===== config.mk =====
export PLATFORM = asap7
export DESIGN_NAME = instr_fetch
export DESIGN_NICKNAME = d
export VERILOG_FILES = /design/src/rtl/gpu_pkg.sv /design/src/rtl/instr_fifo.sv /design/src/rtl/instr_fetch.sv
export SDC_FILE = /design/constraint.sdc
export NUM_CORES = 1
export LEC_CHECK = 0
export BUFFER_PORTS_ARGS = -buffer_cell BUFx3_ASAP7_75t_R
export CELL_PAD_IN_SITES_DETAIL_PLACEMENT = 1
export CELL_PAD_IN_SITES_GLOBAL_PLACEMENT = 1
export CORE_UTILIZATION = 51
export CORNER = TC
export DETAILED_ROUTE_END_ITERATION = 10
export GPL_ROUTABILITY_DRIVEN = 0
export PLACE_DENSITY = 0.95
export SYNTH_ARGS = -nofsm -noshare
export SYNTH_HDL_FRONTEND = slang
export SYNTH_SLANG_ARGS = --single-unit

===== constraint.sdc =====
# times in ps, capacitances in fF
create_clock -name clk_in -period 420 [get_ports clk_in]
set_input_delay 63 -clock clk_in [delete_from_list [all_inputs] [get_ports clk_in]]
set_output_delay 63 -clock clk_in [all_outputs]
set_load 1 [all_outputs]

===== src/rtl/gpu_pkg.sv =====
// Shared types for the instruction fetch path and the controller that consumes it.
package gpu_pkg;

    localparam int INSTRUCTION_WIDTH = 32;
    localparam int INSTRUCTION_COUNT = 8;
    localparam int PC_WIDTH          = $clog2(INSTRUCTION_COUNT + 1);

    typedef enum logic [1:0] {
        S_IDLE  = 2'd0,
        S_FETCH = 2'd1,
        S_END   = 2'd2
    } fetch_state_t;

    typedef struct packed {
        logic [INSTRUCTION_WIDTH-1:0] instr;
        logic [PC_WIDTH-1:0]          pc;
    } fetch_entry_t;

endpackage


===== src/rtl/instr_fifo.sv =====
// Synchronous FIFO with flush, occupancy count and full/empty flags.
module instr_fifo #(
    parameter int WIDTH = 8,
    parameter int DEPTH = 4
) (
    input  logic                       clk_in,
    input  logic                       rst_in,
    input  logic                       flush_in,
    input  logic                       push_in,
    input  logic [WIDTH-1:0]           push_data_in,
    input  logic                       pop_in,
    output logic [WIDTH-1:0]           head_out,
    output logic [$clog2(DEPTH+1)-1:0] count_out,
    output logic                       empty_out,
    output logic                       full_out
);
    import gpu_pkg::*;

    localparam int PTRW = $clog2(DEPTH);
    localparam int CNTW = $clog2(DEPTH + 1);

    logic [WIDTH-1:0] mem [DEPTH];
    logic [PTRW-1:0]  wr_ptr;
    logic [PTRW-1:0]  rd_ptr;
    logic [CNTW-1:0]  count;
    logic             do_push;
    logic             do_pop;

    assign empty_out = (count == '0);
    assign full_out  = (count == CNTW'(DEPTH));
    assign count_out = count;
    assign head_out  = mem[rd_ptr];
    assign do_push   = push_in && (!full_out || pop_in);
    assign do_pop    = pop_in && !empty_out;

    always_ff @(posedge clk_in or posedge rst_in) begin
        if (rst_in) begin
            wr_ptr <= '0;
            rd_ptr <= '0;
            count  <= '0;
        end else if (flush_in) begin
            wr_ptr <= '0;
            rd_ptr <= '0;
            count  <= '0;
        end else begin
            if (do_push) wr_ptr <= wr_ptr + PTRW'(1);
            if (do_pop)  rd_ptr <= rd_ptr + PTRW'(1);
            case ({do_push, do_pop})
                2'b10:   count <= count + CNTW'(1);
                2'b01:   count <= count - CNTW'(1);
                default: count <= count;
            endcase
        end
    end

    always_ff @(posedge clk_in) begin
        if (do_push && !flush_in) mem[wr_ptr] <= push_data_in;
    end

    // The fetch credit scheme must make a push into a full, non-draining FIFO impossible.
    assert property (@(posedge clk_in) disable iff (rst_in)
        !(push_in && full_out && !pop_in && !flush_in));

endmodule


===== src/rtl/instr_fetch.sv =====
// Credit-limited instruction fetch: issues BRAM reads, tracks them in flight and buffers results.
//  state   | meaning
//  S_IDLE  | waiting for start_in; done_out held after a completed program
//  S_FETCH | issuing reads while buffer + in-flight credit allows
//  S_END   | all addresses issued; draining in-flight reads and buffer
module instr_fetch #(
    parameter int INSTRUCTION_WIDTH = gpu_pkg::INSTRUCTION_WIDTH,
    parameter int INSTRUCTION_COUNT = 8,
    parameter int BRAM_LATENCY      = 2,
    parameter int FIFO_DEPTH        = 4
) (
    input  logic                                   clk_in,
    input  logic                                   rst_in,
    input  logic                                   start_in,
    input  logic                                   redirect_in,
    input  logic [$clog2(INSTRUCTION_COUNT+1)-1:0] redirect_pc_in,
    output logic [$clog2(INSTRUCTION_COUNT)-1:0]   bram_addr_out,
    output logic                                   bram_en_out,
    input  logic [INSTRUCTION_WIDTH-1:0]           bram_data_in,
    output logic [INSTRUCTION_WIDTH-1:0]           instr_out,
    output logic [$clog2(INSTRUCTION_COUNT+1)-1:0] pc_out,
    output logic                                   instr_valid_out,
    input  logic                                   instr_ready_in,
    output logic                                   done_out
);
    import gpu_pkg::*;

    localparam int PW  = $clog2(INSTRUCTION_COUNT + 1);
    localparam int AW  = $clog2(INSTRUCTION_COUNT);
    localparam int CW  = $clog2(FIFO_DEPTH + BRAM_LATENCY + 1);
    localparam int FCW = $clog2(FIFO_DEPTH + 1);
    localparam int EW  = INSTRUCTION_WIDTH + PW;
    localparam logic [PW-1:0] PC_LAST = PW'(INSTRUCTION_COUNT);

    fetch_state_t          state;
    logic [PW-1:0]         fetch_pc;
    logic [BRAM_LATENCY-1:0] infl_valid;
    logic [PW-1:0]         infl_pc [BRAM_LATENCY];
    logic [CW-1:0]         infl_count;
    logic [CW-1:0]         credit_used;
    logic [FCW-1:0]        fifo_count;
    logic                  fifo_empty;
    logic                  fifo_full;
    logic [EW-1:0]         head_entry;
    logic                  issue;
    logic                  arrive;
    logic                  pop;

    always_comb begin
        infl_count = '0;
        for (int i = 0; i < BRAM_LATENCY; i++) begin
            infl_count = infl_count + CW'(infl_valid[i]);
        end
        credit_used = infl_count + CW'(fifo_count);
    end

    // Reads in flight already own a FIFO slot, so the buffer can never overflow.
    assign issue = (state == S_FETCH) && (fetch_pc < PC_LAST) && !fifo_full
                   && (credit_used < CW'(FIFO_DEPTH)) && !redirect_in;

    assign bram_en_out     = issue;
    assign bram_addr_out   = fetch_pc[AW-1:0];
    assign arrive          = infl_valid[BRAM_LATENCY-1] && !redirect_in;
    assign instr_valid_out = !fifo_empty;
    assign pop             = instr_valid_out && instr_ready_in;
    assign instr_out       = instr_valid_out ? head_entry[EW-1:PW] : '0;
    assign pc_out          = instr_valid_out ? head_entry[PW-1:0] : '0;

    always_ff @(posedge clk_in or posedge rst_in) begin
        if (rst_in) begin
            infl_valid <= '0;
            for (int i = 0; i < BRAM_LATENCY; i++) infl_pc[i] <= '0;
        end else begin
            for (int i = BRAM_LATENCY - 1; i > 0; i--) begin
                infl_valid[i] <= infl_valid[i-1] && !redirect_in;
                infl_pc[i]    <= infl_pc[i-1];
            end
            infl_valid[0] <= issue;
            infl_pc[0]    <= fetch_pc;
        end
    end

    always_ff @(posedge clk_in or posedge rst_in) begin
        if (rst_in) begin
            state    <= S_IDLE;
            fetch_pc <= '0;
            done_out <= 1'b0;
        end else if (redirect_in) begin
            fetch_pc <= redirect_pc_in;
            state    <= (redirect_pc_in >= PC_LAST) ? S_END : S_FETCH;
            done_out <= 1'b0;
        end else begin
            case (state)
                S_IDLE: begin
                    if (start_in) begin
                        state    <= S_FETCH;
                        fetch_pc <= '0;
                        done_out <= 1'b0;
                    end
                end
                S_FETCH: begin
                    if (issue) fetch_pc <= fetch_pc + PW'(1);
                    if (fetch_pc >= PC_LAST) state <= S_END;
                end
                S_END: begin
                    if (fifo_empty && (infl_valid == '0)) begin
                        state    <= S_IDLE;
                        done_out <= 1'b1;
                    end
                end
                default: state <= S_IDLE;
            endcase
        end
    end

    instr_fifo #(
        .WIDTH(EW),
        .DEPTH(FIFO_DEPTH)
    ) u_fifo (
        .clk_in      (clk_in),
        .rst_in      (rst_in),
        .flush_in    (redirect_in),
        .push_in     (arrive),
        .push_data_in({bram_data_in, infl_pc[BRAM_LATENCY-1]}),
        .pop_in      (pop),
        .head_out    (head_entry),
        .count_out   (fifo_count),
        .empty_out   (fifo_empty),
        .full_out    (fifo_full)
    );

endmodule


# ---- Yosys cells after proc, flatten, opt, wreduce, memory -nomap -nowiden
# Memories as Yosys holds them, arrays and structs flattened.
# Index checks and enable logic that the tools add are counted.
dict set report word_totals {
  output_inout_bits 42
  mem_bits_rw 144
  elab_cells 80
  mem_count 1
  inputBits 41
  regBits 24
}
dict set report classes {
  reduce_logical 26
  n_eq_ne 9
  addsub 7
  muxes 24
  n_lt_le_gt_ge 4
}
# name depth width read_ports rd_clocked_by_memory_dff write_ports line_no
set memory_table {}
lappend memory_table {u_fifo.mem 4 36 1 0 1 instr_fifo.sv:22} ;# logic [WIDTH-1:0] mem [DEPTH];
# operator n
set ops {}
lappend ops {{two-way mux 32 bit} 1}
lappend ops {{two-way mux 2 bit} 9}
lappend ops {{two-way mux 4 bit} 4}
lappend ops {{logical AND 1 bit} 11}
lappend ops {{!= test 3 bit, second input constant} 3}
lappend ops {{AND reduction 3 bit} 3}
lappend ops {{nonzero test 3 bit} 3}
lappend ops {{greater-or-equal comparator 4 bit, second input constant} 2}
lappend ops {{case mux 4 bit (2 select lines)} 1}
lappend ops {{case mux 2 bit (3 select lines)} 1}
lappend ops {{case mux 3 bit (2 select lines)} 1}
lappend ops {{two-way mux 1 bit} 5}
lappend ops {{adder 2 x 1 -> 2 bit, second input constant} 2}
lappend ops {{adder 4 x 1 -> 4 bit, second input constant} 1}
lappend ops {{equality test 2 x 1 -> 1 bit, second input constant} 2}
lappend ops {{equality test 2 bit, second input constant} 2}
lappend ops {{logical NOT 2 bit} 2}
lappend ops {{less-than comparator 4 bit, second input constant} 1}
lappend ops {{nonzero test 2 bit} 2}
lappend ops {{adder 2 x 3 -> 3 bit} 1}
lappend ops {{adder 3 x 1 -> 3 bit, second input constant} 1}
lappend ops {{equality test 3 bit, second input constant} 1}
lappend ops {{logical NOT 1 bit} 3}
lappend ops {{logical NOT 3 bit} 1}
lappend ops {{other kinds (7)} 7}

# ---- Depth between registers and ports, before layout
# Gate-level depths: netlist of run 1.
dict set report logic_depth {
  depth_word 8
  mapped_depth 8
  depth_no_buf 5
}

# ---- By module
# A second synthesis of run 1 with hierarchy kept.
dict set report unflattened {
  cells_unflattened 1041
  area_unflattened_um2 125.782
}
# module seq_area_each_um2 cells_each area_each_um2 n_inst
set by_module_without_submodules {}
lappend by_module_without_submodules {instr_fifo 44.644 904 108.825 1}
lappend by_module_without_submodules {instr_fetch 6.444 137 16.957 1}

# ---- Least setup slack after synthesis of run 1
# No wires, ideal clock.
dict set report synth_path {
  path_type {register to output}
  from {register u_fifo.count[1] (netlist: u_fifo.count_out[1])}
  to {output instr_out[25]}
  required_time_ps 357.0
  arrival_time_ps 214.4
  path_buffers 2
  slack_ps 142.6
  stages_incl_launch_ff 6
  cell_sequence {DFFASRHQNx1 AND2x4 NAND2x1 BUFx2 BUFx2 OA21x2}
}
dict set report synth_via {
  elab_chain_len 2
}
# item line_no
set synth_lines {}
lappend synth_lines {{start: declaration} instr_fifo.sv:25} ;# logic [CNTW-1:0] count;
lappend synth_lines {{start signal: assignment} instr_fifo.sv:49} ;# 2'b10: count <= count + CNTW'(1);
lappend synth_lines {{start signal: assignment} instr_fifo.sv:50} ;# 2'b01: count <= count - CNTW'(1);
lappend synth_lines {{start signal: assignment} instr_fifo.sv:51} ;# default: count <= count;
lappend synth_lines {{logical NOT 3 bit} instr_fifo.sv:29} ;# assign empty_out = (count == '0);
lappend synth_lines {{two-way mux 32 bit} instr_fetch.sv:66} ;# assign instr_out = instr_valid_out ? head_entry[EW-1:PW] : '0;
lappend synth_lines {{end: declaration} instr_fetch.sv:20} ;# output logic [INSTRUCTION_WIDTH-1:0] instr_out,
# No other way between the ends.

# ---- Worst setup path after layout of run 1
dict set report layout_path {
  from {register u_fifo.count[0] (netlist: u_fifo.count_out[0])}
  to {output instr_out[0]}
}
# Same word-level chain as after synthesis.

==> run summary, run 1 <==
status: completed
Leak Pwr: 120 nW
# fillers: 1558
predominant post-synthesis flop cell: DFFHQNx1
post-synthesis area per instance: 0.128 um^2
first-pass GRT wire length: 3490 um
synth-to-layout area growth: 13.5%
Hold Crit Class: primary input to flop
layout cell share with drive strength beyond 1: 34.2%
peak supply drop: 3.27 mV
WS Path Type: flop to output pin
Critical path origin: u_fifo.count_out[0]$_DFFE_PP0P_
Setup crit end kind: output pin
Slew @ Worst Pin: 209 ps
die width: 16.9 um
post-DR wirelength/cell: 1.96 um
Max clock buf depth: 2
HPWL Detailed: 1380 um
Simple-Gate Fraction of Synth Area: 20.1%
M4 wire length: 154 um
first drt pass iteration count: 4
clock skew: 5.68 ps
Clock Latency Late Sink: 85 ps
Post-DRT Antenna Nets: 0
Die ar.: 286 um^2
Port-buffer cells: 82
Critical Path Start Type: flop
required time of the critical path: 357 ps
FP Rows: 54
# DRC: 0
Yosys cell types: 33
postcts setup bufs: 0
clock root buffer: BUFx4
Final Critical Period: 399 ps
Total GRT Usage: 9.33%
Final setup viols: 0
fin util: 59.3%
Syn Inst Count: 881
initial drt markers: 266
htree depth: 4
largest net degree at the start of global routing: 85
cells along the critical path: AND2x4 > NAND2x1 > BUFx3 > OA21x2 > BUFx3
post-synthesis sequential area ratio: 45.1%
Top cell by count, worst path: BUFx3
Post-Route WL: 2170 um
Resized Gates After CTS: 0
Vias: 7673
f_max: 2510 MHz
Post-Syn Area: 113 um^2
Max Fanout on Critical Path: 24
M3 Wirelength: 1110 um
RR Startpoint: u_fifo.count_out[2]$_DFFE_PP0P_
Slew headroom: 34.8%
Area contributors post-synth: DFFHQNx1 (37%), AO21x1 (10%), DFFASRHQNx1 (8.0%)
# IOs: 83
CTS tree: done
clock-pin slew on the worst setup and hold paths: 16 ps
diodes inserted: 0
die height: 16.9 um
share of flip-flops with an asynchronous set or reset: 14.3%
compound-cell area share of the yosys netlist: 25.4%
pwr/cell area: 11200 nW/um^2
flops & latches, synth: 168
max-slew violations: 0
XOR/XNOR share of the synthesized area: 0.283%
Clock Sinks: 168
Core ar.: 217 um^2
arrival time at the worst endpoint: 336 ps
post-DR vias/cell: 6.94
max cap viols: 0
CP max stage delay: 87 ps
vias in the first global route: 7259
top-area cell type share of the netlist area: 37.1%
CP max-delay cell: DFFASRHQNx1
nets: 1026
final hold slack: 4.66 ps
fin crit share: 94.9%
Setup TNS Final: 0 ps
CTS Buf Count: 17
largest family of logic cells by synthesized area: compound AO/OA/AOI/OAI gates
unrepaired setup endpoints after global routing: no
Synth area leader: DFFHQNx1
wire length on M2: 843 um
Initial Util: 52.3%
GRT overflow: 0
post-synthesis adder-cell area fraction: 0.116%
Syn. warnings: 1
hold path startpoint: bram_data_in[17]
hold buffer count at cts: 6
Hold Vio Cnt, Final: 0
cell usage in the layout, fill, tap and decap left out, types with 2 or more instances in the layout:
cell | Yosys | final
NAND2x1 | 92 | 92
AOI21x1 | 8 | 8
DFFASRHQNx1 | 24 | 24
OR4x1 | 3 | 3
INVx3 | 0 | 4
AND4x1 | 2 | 2
AO21x1 | 134 | 134
BUFx3 | 5 | 91
OA21x2 | 55 | 55
NOR2x1 | 99 | 99
OR3x1 | 10 | 10
BUFx10 | 0 | 17
BUFx2 | 48 | 33
AND2x2 | 40 | 40
AO32x1 | 4 | 4
DFFHQNx1 | 144 | 144
INVx1 | 98 | 98
TIEHIx1 | 1 | 24
OAI21x1 | 6 | 6
BUFx24 | 0 | 2
OA211x2 | 77 | 77
BUFx6f | 10 | 6
AND3x1 | 6 | 6
BUFx4f | 3 | 3
INVx5 | 0 | 2
flip-flops by register name (all words and copies together), names as in the netlist:
| register | flops |
|---|---|
| done_out | 1 |
| fetch_pc | 4 |
| infl_pc | 8 |
| infl_valid | 2 |
| state | 2 |
| u_fifo.count_out | 3 |
| u_fifo.mem | 144 |
| u_fifo.rd_ptr | 2 |
| u_fifo.wr_ptr | 2 |
layer usage:
| metal | global-route usage (%) | share of wire [%] |
|---|---|---|
| M4 | 2.40 | 7.1 |
| M3 | 19.4 | 51 |
| M2 | 20.9 | 39 |
| M6 | 0 | 0 |
| M7 | 0 | 0 |
| M5 | 2.69 | 2.8 |
layout make-up:
cell class                 instances  area [um^2]  area share (%)
tie                               24         1.05           0.817
inverter                          99         4.34            3.38
multi-input combinational        547         52.0            40.5
tap                              108         3.15            2.45
sequential                       168         51.1            39.8
clock buffer                      25         4.94            3.85
timing repair buffer             128         11.1            8.64
clock inverter                     7        0.816           0.636
logic make-up after synthesis:
logic type	count (synthesis)
other cells	1
compound gates	287
buf+inv	165
fa+ha+maj	1
flops	168
simple gates	257
xor+xnor	2
where the power goes:
part	switching, W	internal [W]
logic	0.000120	0.000200
clock network	0.000183	0.000249
registers	0.0000736	0.000613
total	0.000377	0.00106
synthesized netlist by cell type (5+ instances only):
library cell	number
AND2x2	40
AND3x1	6
AO21x1	134
AOI21x1	8
BUFx2	48
BUFx3	5
BUFx6f	10
DFFASRHQNx1	24
DFFHQNx1	144
INVx1	98
NAND2x1	92
NOR2x1	99
OA211x2	77
OA21x2	55
OAI21x1	6
OR3x1	10
path summary, 6_finish.rpt:
kind / cells after the start / to / slack (ps)
worst max-delay path: 5 / instr_out[0] / 21
worst min-delay path: 2 / u_fifo.mem[2][21]$_DFFE_PP_ / 5
worst max register to register: 6 / u_fifo.mem[2][10]$_DFFE_PP_ / 88
worst min register to register: 1 / infl_pc[2]$_DFF_PP0_ / 44
max in group asynchronous: 2 / u_fifo.wr_ptr[1]$_DFFE_PP0P_ / 350
min in group asynchronous: 2 / infl_pc[1]$_DFF_PP0_ / 27
critical path, delay by kind of cell (launching register included):
kind	cells	cell delay (ps)
buffers and inverters	2	64
DFF	1	87
and+or+nand+nor	2	55
AOI/OAI and AO/OA	1	35
through the flow:
step | area (um^2) | std cells | total power [W] | worst slack [ps]
after floorplan | 114 | 904 | 0.000968 | 143
after global placement | 120 | 1043 | 0.00101 | 94.4
after detailed placement | 120 | 1043 | 0.00101 | 90.4
after CTS | 127 | 1081 | 0.00144 | 18.3
after global routing | 128 | 1106 | 0.00148 | 6.95
final | 128 | 1106 | 0.00144 | 21.5
Power figures use the tool's default switching activity.
==> run 2: changes to the inputs <==
--- a/config.mk
+++ b/config.mk
@@ -15,4 +15,6 @@
 export PLACE_DENSITY = 0.95
 export SYNTH_ARGS = -nofsm -noshare
 export SYNTH_HDL_FRONTEND = slang
+export SYNTH_HIERARCHICAL = 1
+export SYNTH_MINIMUM_KEEP_SIZE = 0
 export SYNTH_SLANG_ARGS = --single-unit
==> run 2 against run 1 <==
Against the previous run:
- wire length grew 36%
- utilization fell by 2.3 points
- critical path type unchanged
- cell area up 7.1%
- largest power group unchanged
- register-to-register slack worse by 43 ps
- final cell count is 10% higher
- sequential power fell by 12%
- area after synthesis up 11%
- the flow now finishes with violations (negative setup slack)
==> run summary, run 2 <==
status: complete, but fails checks
failing checks: negative setup slack
post-synthesis area per instance: 0.121 um^2
HPWL Detailed: 1700 um
arrival time at the worst endpoint: 361 ps
Max Fanout on Critical Path: 70
Max clock buf depth: 2
nets: 1133
Slew headroom: 30.7%
vias in the first global route: 9246
Die ar.: 313 um^2
max cap viols: 0
Syn. warnings: 33
layout cell share with drive strength beyond 1: 28.7%
peak supply drop: 3.97 mV
Post-DRT Antenna Nets: 0
flops & latches, synth: 168
share of flip-flops with an asynchronous set or reset: 14.3%
# IOs: 83
Syn Inst Count: 1041
FP Rows: 57
diodes inserted: 0
Top reg by flops: u_fifo/mem
GRT overflow: 0
CTS Buf Count: 17
synth cell count leaders: INVx1 (175), AO21x1 (154), DFFHQNx1 (144), BUFx2 (76), AND4x1 (75)
top-area cell type share of the netlist area: 33.4%
post-DR wirelength/cell: 2.41 um
initial drt markers: 187
Port-buffer cells: 82
Clock Sinks: 168
required time of the critical path: 357 ps
WS Path Type: flop to output pin
Vias: 9464
# fillers: 1754
fin crit share: 101%
cells along the critical path: BUFx12 > NAND2x1 > OA211x2 > AO21x1 > AND2x2 > BUFx3
Total GRT Usage: 11.2%
wire length on M2: 1050 um
Area contributors post-synth: DFFHQNx1 (33%), AO21x1 (11%), DFFASRHQNx1 (7.2%)
first drt pass iteration count: 4
post-DR vias/cell: 7.76
DR top layer: M5
clock-pin slew on the worst setup and hold paths: 17 ps
Initial Util: 52.2%
pwr/cell area: 9920 nW/um^2
Final setup viols: 5
max FFs per register: 144
Leak Pwr: 138 nW
die width: 17.7 um
most numerous cell in the Yosys netlist: INVx1
Yosys cell types: 41
predominant post-synthesis flop cell: DFFHQNx1
Post-Place Setup Slack: 54.6 ps
post-synthesis sequential area ratio: 40.6%
clock skew: 7.57 ps
most common cell after layout, fill and taps aside: INVx1
f_max: 2360 MHz
CP max stage delay: 77 ps
max-slew violations: 0
# DRC: 0
unrepaired setup endpoints after global routing: yes
Synth area leader: DFFHQNx1
largest net degree at the start of global routing: 109
synth-to-layout area growth: 9.35%
M4 wire length: 296 um
clock root buffer: BUFx4
Final WS setup: -3.76 ps
Post-Route WL: 2940 um
Slew @ Worst Pin: 222 ps
Setup crit end kind: output pin
commonest non-fill, non-tap cells in the layout: INVx1 (174), AO21x1 (153), DFFHQNx1 (144), BUFx3 (101), AND4x1 (75)
dpl cell area: 130 um^2
Critical Path Start Type: flop
Setup TNS Final: -5.87 ps
Hold Crit Class: primary input to asynchronous set/reset pin
Core ar.: 241 um^2
htree depth: 4
CTS tree: done
fin util: 57.1%
die height: 17.7 um
Clock Latency Late Sink: 87 ps
design area: 138 um^2
first-pass GRT wire length: 4600 um
M3 Wirelength: 1540 um
Hold Vio Cnt, Final: 0
top flop regs: u_fifo/mem (144), infl_pc (8), fetch_pc (4)
Post-Syn Area: 126 um^2
Pwr Total: 0.00136 W
CP max-delay cell: DFFASRHQNx1
Final Critical Period: 424 ps
## run 2: cell count changes in the layout (fill, tap and decap cells not counted), sizes merged, moves of 36 or more
cell	delta
AO21	+48
OA211	-38
AND4	+74
AND3	+36
NOR2	-56
INV	+80
OR4	+38
NAND2	-50
## run 2: timing repair
action	in CTS	in global routing
hold buffers	1	1
pin swaps	1	2
endpoints found under the setup margin	1	33
setup buffers	1	5
gates resized for setup	0	12
endpoints found under the hold margin	7	1
## run 2: cell type report
type / instances / area (um^2) / area share (%)
clock buffer: 25 / 5.67 / 4.12
clock inverter: 7 / 0.729 / 0.530
inverter: 178 / 7.87 / 5.72
multi-input combinational: 594 / 57.7 / 41.9
sequential: 168 / 51.1 / 37.1
tap: 114 / 3.32 / 2.42
tie: 24 / 1.05 / 0.763
timing repair buffer: 109 / 10.1 / 7.36
## run 2: power breakdown
group / total [W] / leakage [nW] / switching [W] / internal [W]
clock network: 0.000489 / 9.53 / 0.000195 / 0.000294
registers: 0.000607 / 35.6 / 0.0000326 / 0.000574
logic: 0.000268 / 93.3 / 0.000126 / 0.000141
## run 2: worst paths after layout
| check | start | end | slack [ps] | cells past startpoint |
|---|---|---|---|---|
| max | u_fifo/rd_ptr[0]$_DFFE_PP0P_ | instr_out[22] | -4 | 6 |
| min | rst_in | u_fifo/count_out[0]$_DFFE_PP0P_ | 4 | 3 |
| max reg2reg | u_fifo/count_out[2]$_DFFE_PP0P_ | u_fifo/mem[0][24]$_DFFE_PP_ | 45 | 8 |
| min reg2reg | infl_pc[6]$_DFF_PP0_ | infl_pc[2]$_DFF_PP0_ | 48 | 1 |
| max in group asynchronous | rst_in | infl_pc[0]$_DFF_PP0_ | 358 | 3 |
| min in group clk_in | redirect_in | u_fifo/count_out[1]$_DFFE_PP0P_ | 8 | 2 |
## run 2: cell families (layout without fill, tap and decap cells)
family / Yosys count / after routing / synth area share, %
other: 2 / 24 / 0.0695
buffers and inverters: 277 / 319 / 13.6
AND/OR/NAND/NOR: 303 / 303 / 22.7
adder cells (fa/ha/maj): 2 / 2 / 0.209
flip-flops: 168 / 168 / 40.6
XOR/XNOR: 3 / 3 / 0.383
AO/OA/AOI/OAI: 286 / 286 / 22.5
## run 2: metrics by stage
| stage | instances | hold slack (ps) |
|---|---|---|
| 2_1_floorplan | 1063 | 46.6 |
| 3_3_place_gp | 1179 | 46.8 |
| 3_5_place_dp | 1179 | 48.0 |
| 4_1_cts | 1213 | 0.0528 |
| 5_1_grt | 1219 | 1.07 |
| 6_report | 1219 | 3.84 |
## run 2: worst max-delay path, delay by kind of cell (launching register included)
kind | cells | cell delay (ps)
simple gates | 2 | 53
buf+inv | 2 | 63
compound gates | 2 | 50
flops | 1 | 77
## run 2: per-layer routing
metal	track usage, %	up-vias
M7	0	-
M6	0	0
M5	1.96	0
M4	2.77	61
M3	24.5	656
M2	24.7	5174
M1	-	3573
==> run 3: changes to the inputs <==
--- a/config.mk
+++ b/config.mk
@@ -8,10 +8,12 @@
 export BUFFER_PORTS_ARGS = -buffer_cell BUFx3_ASAP7_75t_R
 export CELL_PAD_IN_SITES_DETAIL_PLACEMENT = 1
 export CELL_PAD_IN_SITES_GLOBAL_PLACEMENT = 1
+export CORE_MARGIN = 0.75
 export CORE_UTILIZATION = 51
 export CORNER = TC
 export DETAILED_ROUTE_END_ITERATION = 10
 export GPL_ROUTABILITY_DRIVEN = 0
+export HOLD_SLACK_MARGIN = 5.0
 export PLACE_DENSITY = 0.95
 export SYNTH_ARGS = -nofsm -noshare
 export SYNTH_HDL_FRONTEND = slang
==> constraint.sdc (replaced) <==
# times in ps, capacitances in fF
create_clock -name clk_in -period 420 [get_ports clk_in]
set_input_delay 63 -clock clk_in [delete_from_list [all_inputs] [get_ports clk_in]]
set_output_delay 63 -clock clk_in [all_outputs]
set_load 10 [all_outputs]
==> run 3 against run 2 <==
Against the previous run:
- the flow still finishes with violations (negative setup slack)
- critical path depth up 1
- worst hold slack better by 2.0 ps
- wire length rose by 0.61%
- highest routed layer unchanged
==> run summary, run 3 (same netlist as run 2, synthesis figures left out) <==
Max Fanout on Critical Path: 82
Placed Cells: 1180
Top reg by flops: u_fifo/mem
RR Startpoint: u_fifo/count_out[1]$_DFFE_PP0P_
Final setup viols: 12
final hold slack: 5.84 ps
post-DR wirelength/cell: 2.41 um
Setup crit end kind: output pin
diodes inserted: 0
layout cell share with drive strength beyond 1: 29.2%
Vias: 9437
Crit Reg-Reg Endpoint: u_fifo/wr_ptr[1]$_DFFE_PP0P_
clock root buffer: BUFx4
clock skew: 5.61 ps
design area: 139 um^2
Initial Util: 52.2%
max FFs per register: 144
Critical Path Start Type: flop
# IOs: 83
Leak Pwr: 142 nW
# DRC: 0
htree depth: 4
Post-Layout Cell Count: 1225
CTS tree: done
post-DR vias/cell: 7.70
reg2reg path depth: 9
unrepaired setup endpoints after global routing: yes
Final Critical Period: 432 ps
CTS Buf Count: 17
nets: 1139
Final WS setup: -12.2 ps
arrival time at the worst endpoint: 369 ps
first-pass GRT wire length: 4610 um
HPWL Detailed: 1640 um
commonest non-fill, non-tap cells in the layout: INVx1 (175), AO21x1 (153), DFFHQNx1 (144), BUFx3 (103), AND4x1 (75)
clock-pin slew on the worst setup and hold paths: 17 ps
Hold Vio Cnt, Final: 0
max cap viols: 0
Die ar.: 296 um^2
CP top delay family: buffers and inverters
f_max: 2310 MHz
Max clock buf depth: 2
Post-DRT Antenna Nets: 0
Clock Sinks: 168
peak supply drop: 3.43 mV
max-slew violations: 0
CP max-delay cell: DFFASRHQNx1
initial drt markers: 178
WS Path Type: flop to output pin
largest net degree at the start of global routing: 109
GRT overflow: 0
Core ar.: 241 um^2
Post-Route WL: 2960 um
FF-to-FF setup slack: 35 ps
Total GRT Usage: 12.0%
# fillers: 1731
top flop regs: u_fifo/mem (144), infl_pc (8), fetch_pc (4)
fin crit share: 103%
Post-Place Setup Slack: 33.0 ps
most common cell after layout, fill and taps aside: INVx1
synth-to-layout area growth: 10.7%
required time of the critical path: 357 ps
Setup TNS Final: -93.7 ps
Hold Crit Class: primary input to asynchronous set/reset pin
WP buf/inv: 3
die height: 17.2 um
first drt pass iteration count: 3
status: complete, but fails checks
FP Rows: 57
cells along the critical path: BUFx6f > BUFx16f > NAND2x1 > OA211x2 > AO21x1 > AND2x2 > BUFx3
Slew @ Worst Pin: 196 ps
failing checks: negative setup slack
CP max stage delay: 61 ps
dpl cell area: 130 um^2
Clock Latency Late Sink: 85 ps
die width: 17.2 um
Port-buffer cells: 82
Slew headroom: 38.7%
pwr/cell area: 10200 nW/um^2
vias in the first global route: 9185
Levels on crit path: 7
run 3: where the power goes:
| part | switching (W) | internal, W |
|---|---|---|
| Clock | 0.000195 | 0.000339 |
| Combinational | 0.000138 | 0.000144 |
| Sequential | 0.0000328 | 0.000575 |
| Total | 0.000366 | 0.00106 |
run 3: area by class of cell:
class / instances / area [um^2] / share of cell area (%)
Tie cell: 24 / 1.05 / 0.754
Multi-Input combinational cell: 594 / 57.8 / 41.5
Timing Repair Buffer: 115 / 10.8 / 7.78
Sequential cell: 168 / 51.1 / 36.7
Clock inverter: 6 / 0.802 / 0.576
Tap cell: 114 / 3.32 / 2.39
Inverter: 178 / 7.86 / 5.64
Clock buffer: 26 / 6.47 / 4.65
run 3: worst max-delay path by stage:
stage	slack (ps)	start	to
global route	-7	u_fifo/rd_ptr[0]$_DFFE_PP0P_	instr_out[5]
finish	-12	u_fifo/rd_ptr[0]$_DFFE_PP0P_	instr_out[5]
CTS	-0.6	u_fifo/count_out[2]$_DFFE_PP0P_	bram_en_out
detailed placement	33	u_fifo/count_out[0]$_DFFE_PP0P_	u_fifo/mem[3][20]$_DFFE_PP_
floorplan	42	u_fifo/count_out[0]$_DFFE_PP0P_	u_fifo/mem[3][10]$_DFFE_PP_
global placement	40	u_fifo/count_out[0]$_DFFE_PP0P_	u_fifo/mem[3][21]$_DFFE_PP_
run 3: through the flow:
step / util [%] / power [W]
after floorplan: - / 0.000860
after global routing: 57.8 / 0.00146
after CTS: 57.4 / 0.00142
after global placement: 54.0 / 0.000890
final: 57.8 / 0.00142
after detailed placement: 54.0 / 0.000897
run 3: worst reg2reg max path, stage by stage (launching register included):
cell and delay (ps):
DFFASRHQNx1 61, BUFx3 21, AND3x1 37, INVx1 18, AND2x2 35, OR2x2 32, OA211x2 38, BUFx3 56
OR3x1 45, NAND2x1 17
run 3: layer usage:
layer | global-route usage, % | wire, um | up-vias | part of all wire [%]
M1 | - | - | 3585 | -
M2 | 26.7 | 1060 | 5178 | 36
M3 | 26.1 | 1560 | 610 | 53
M4 | 2.61 | 284 | 64 | 9.6
M5 | 2.44 | 56 | 0 | 1.9
M6 | 0 | 0 | 0 | 0
M7 | 0 | 0 | - | 0
run 3: repair_timing:
item                                   4_1_cts  5_1_grt
resized for setup                            8        9
pin swaps                                    1        4
hold buffers                                 2        0
endpoints found under the hold margin        8        0
setup endpoints to repair                   33       35
setup buffers                                4        6
cloned                                       0        1
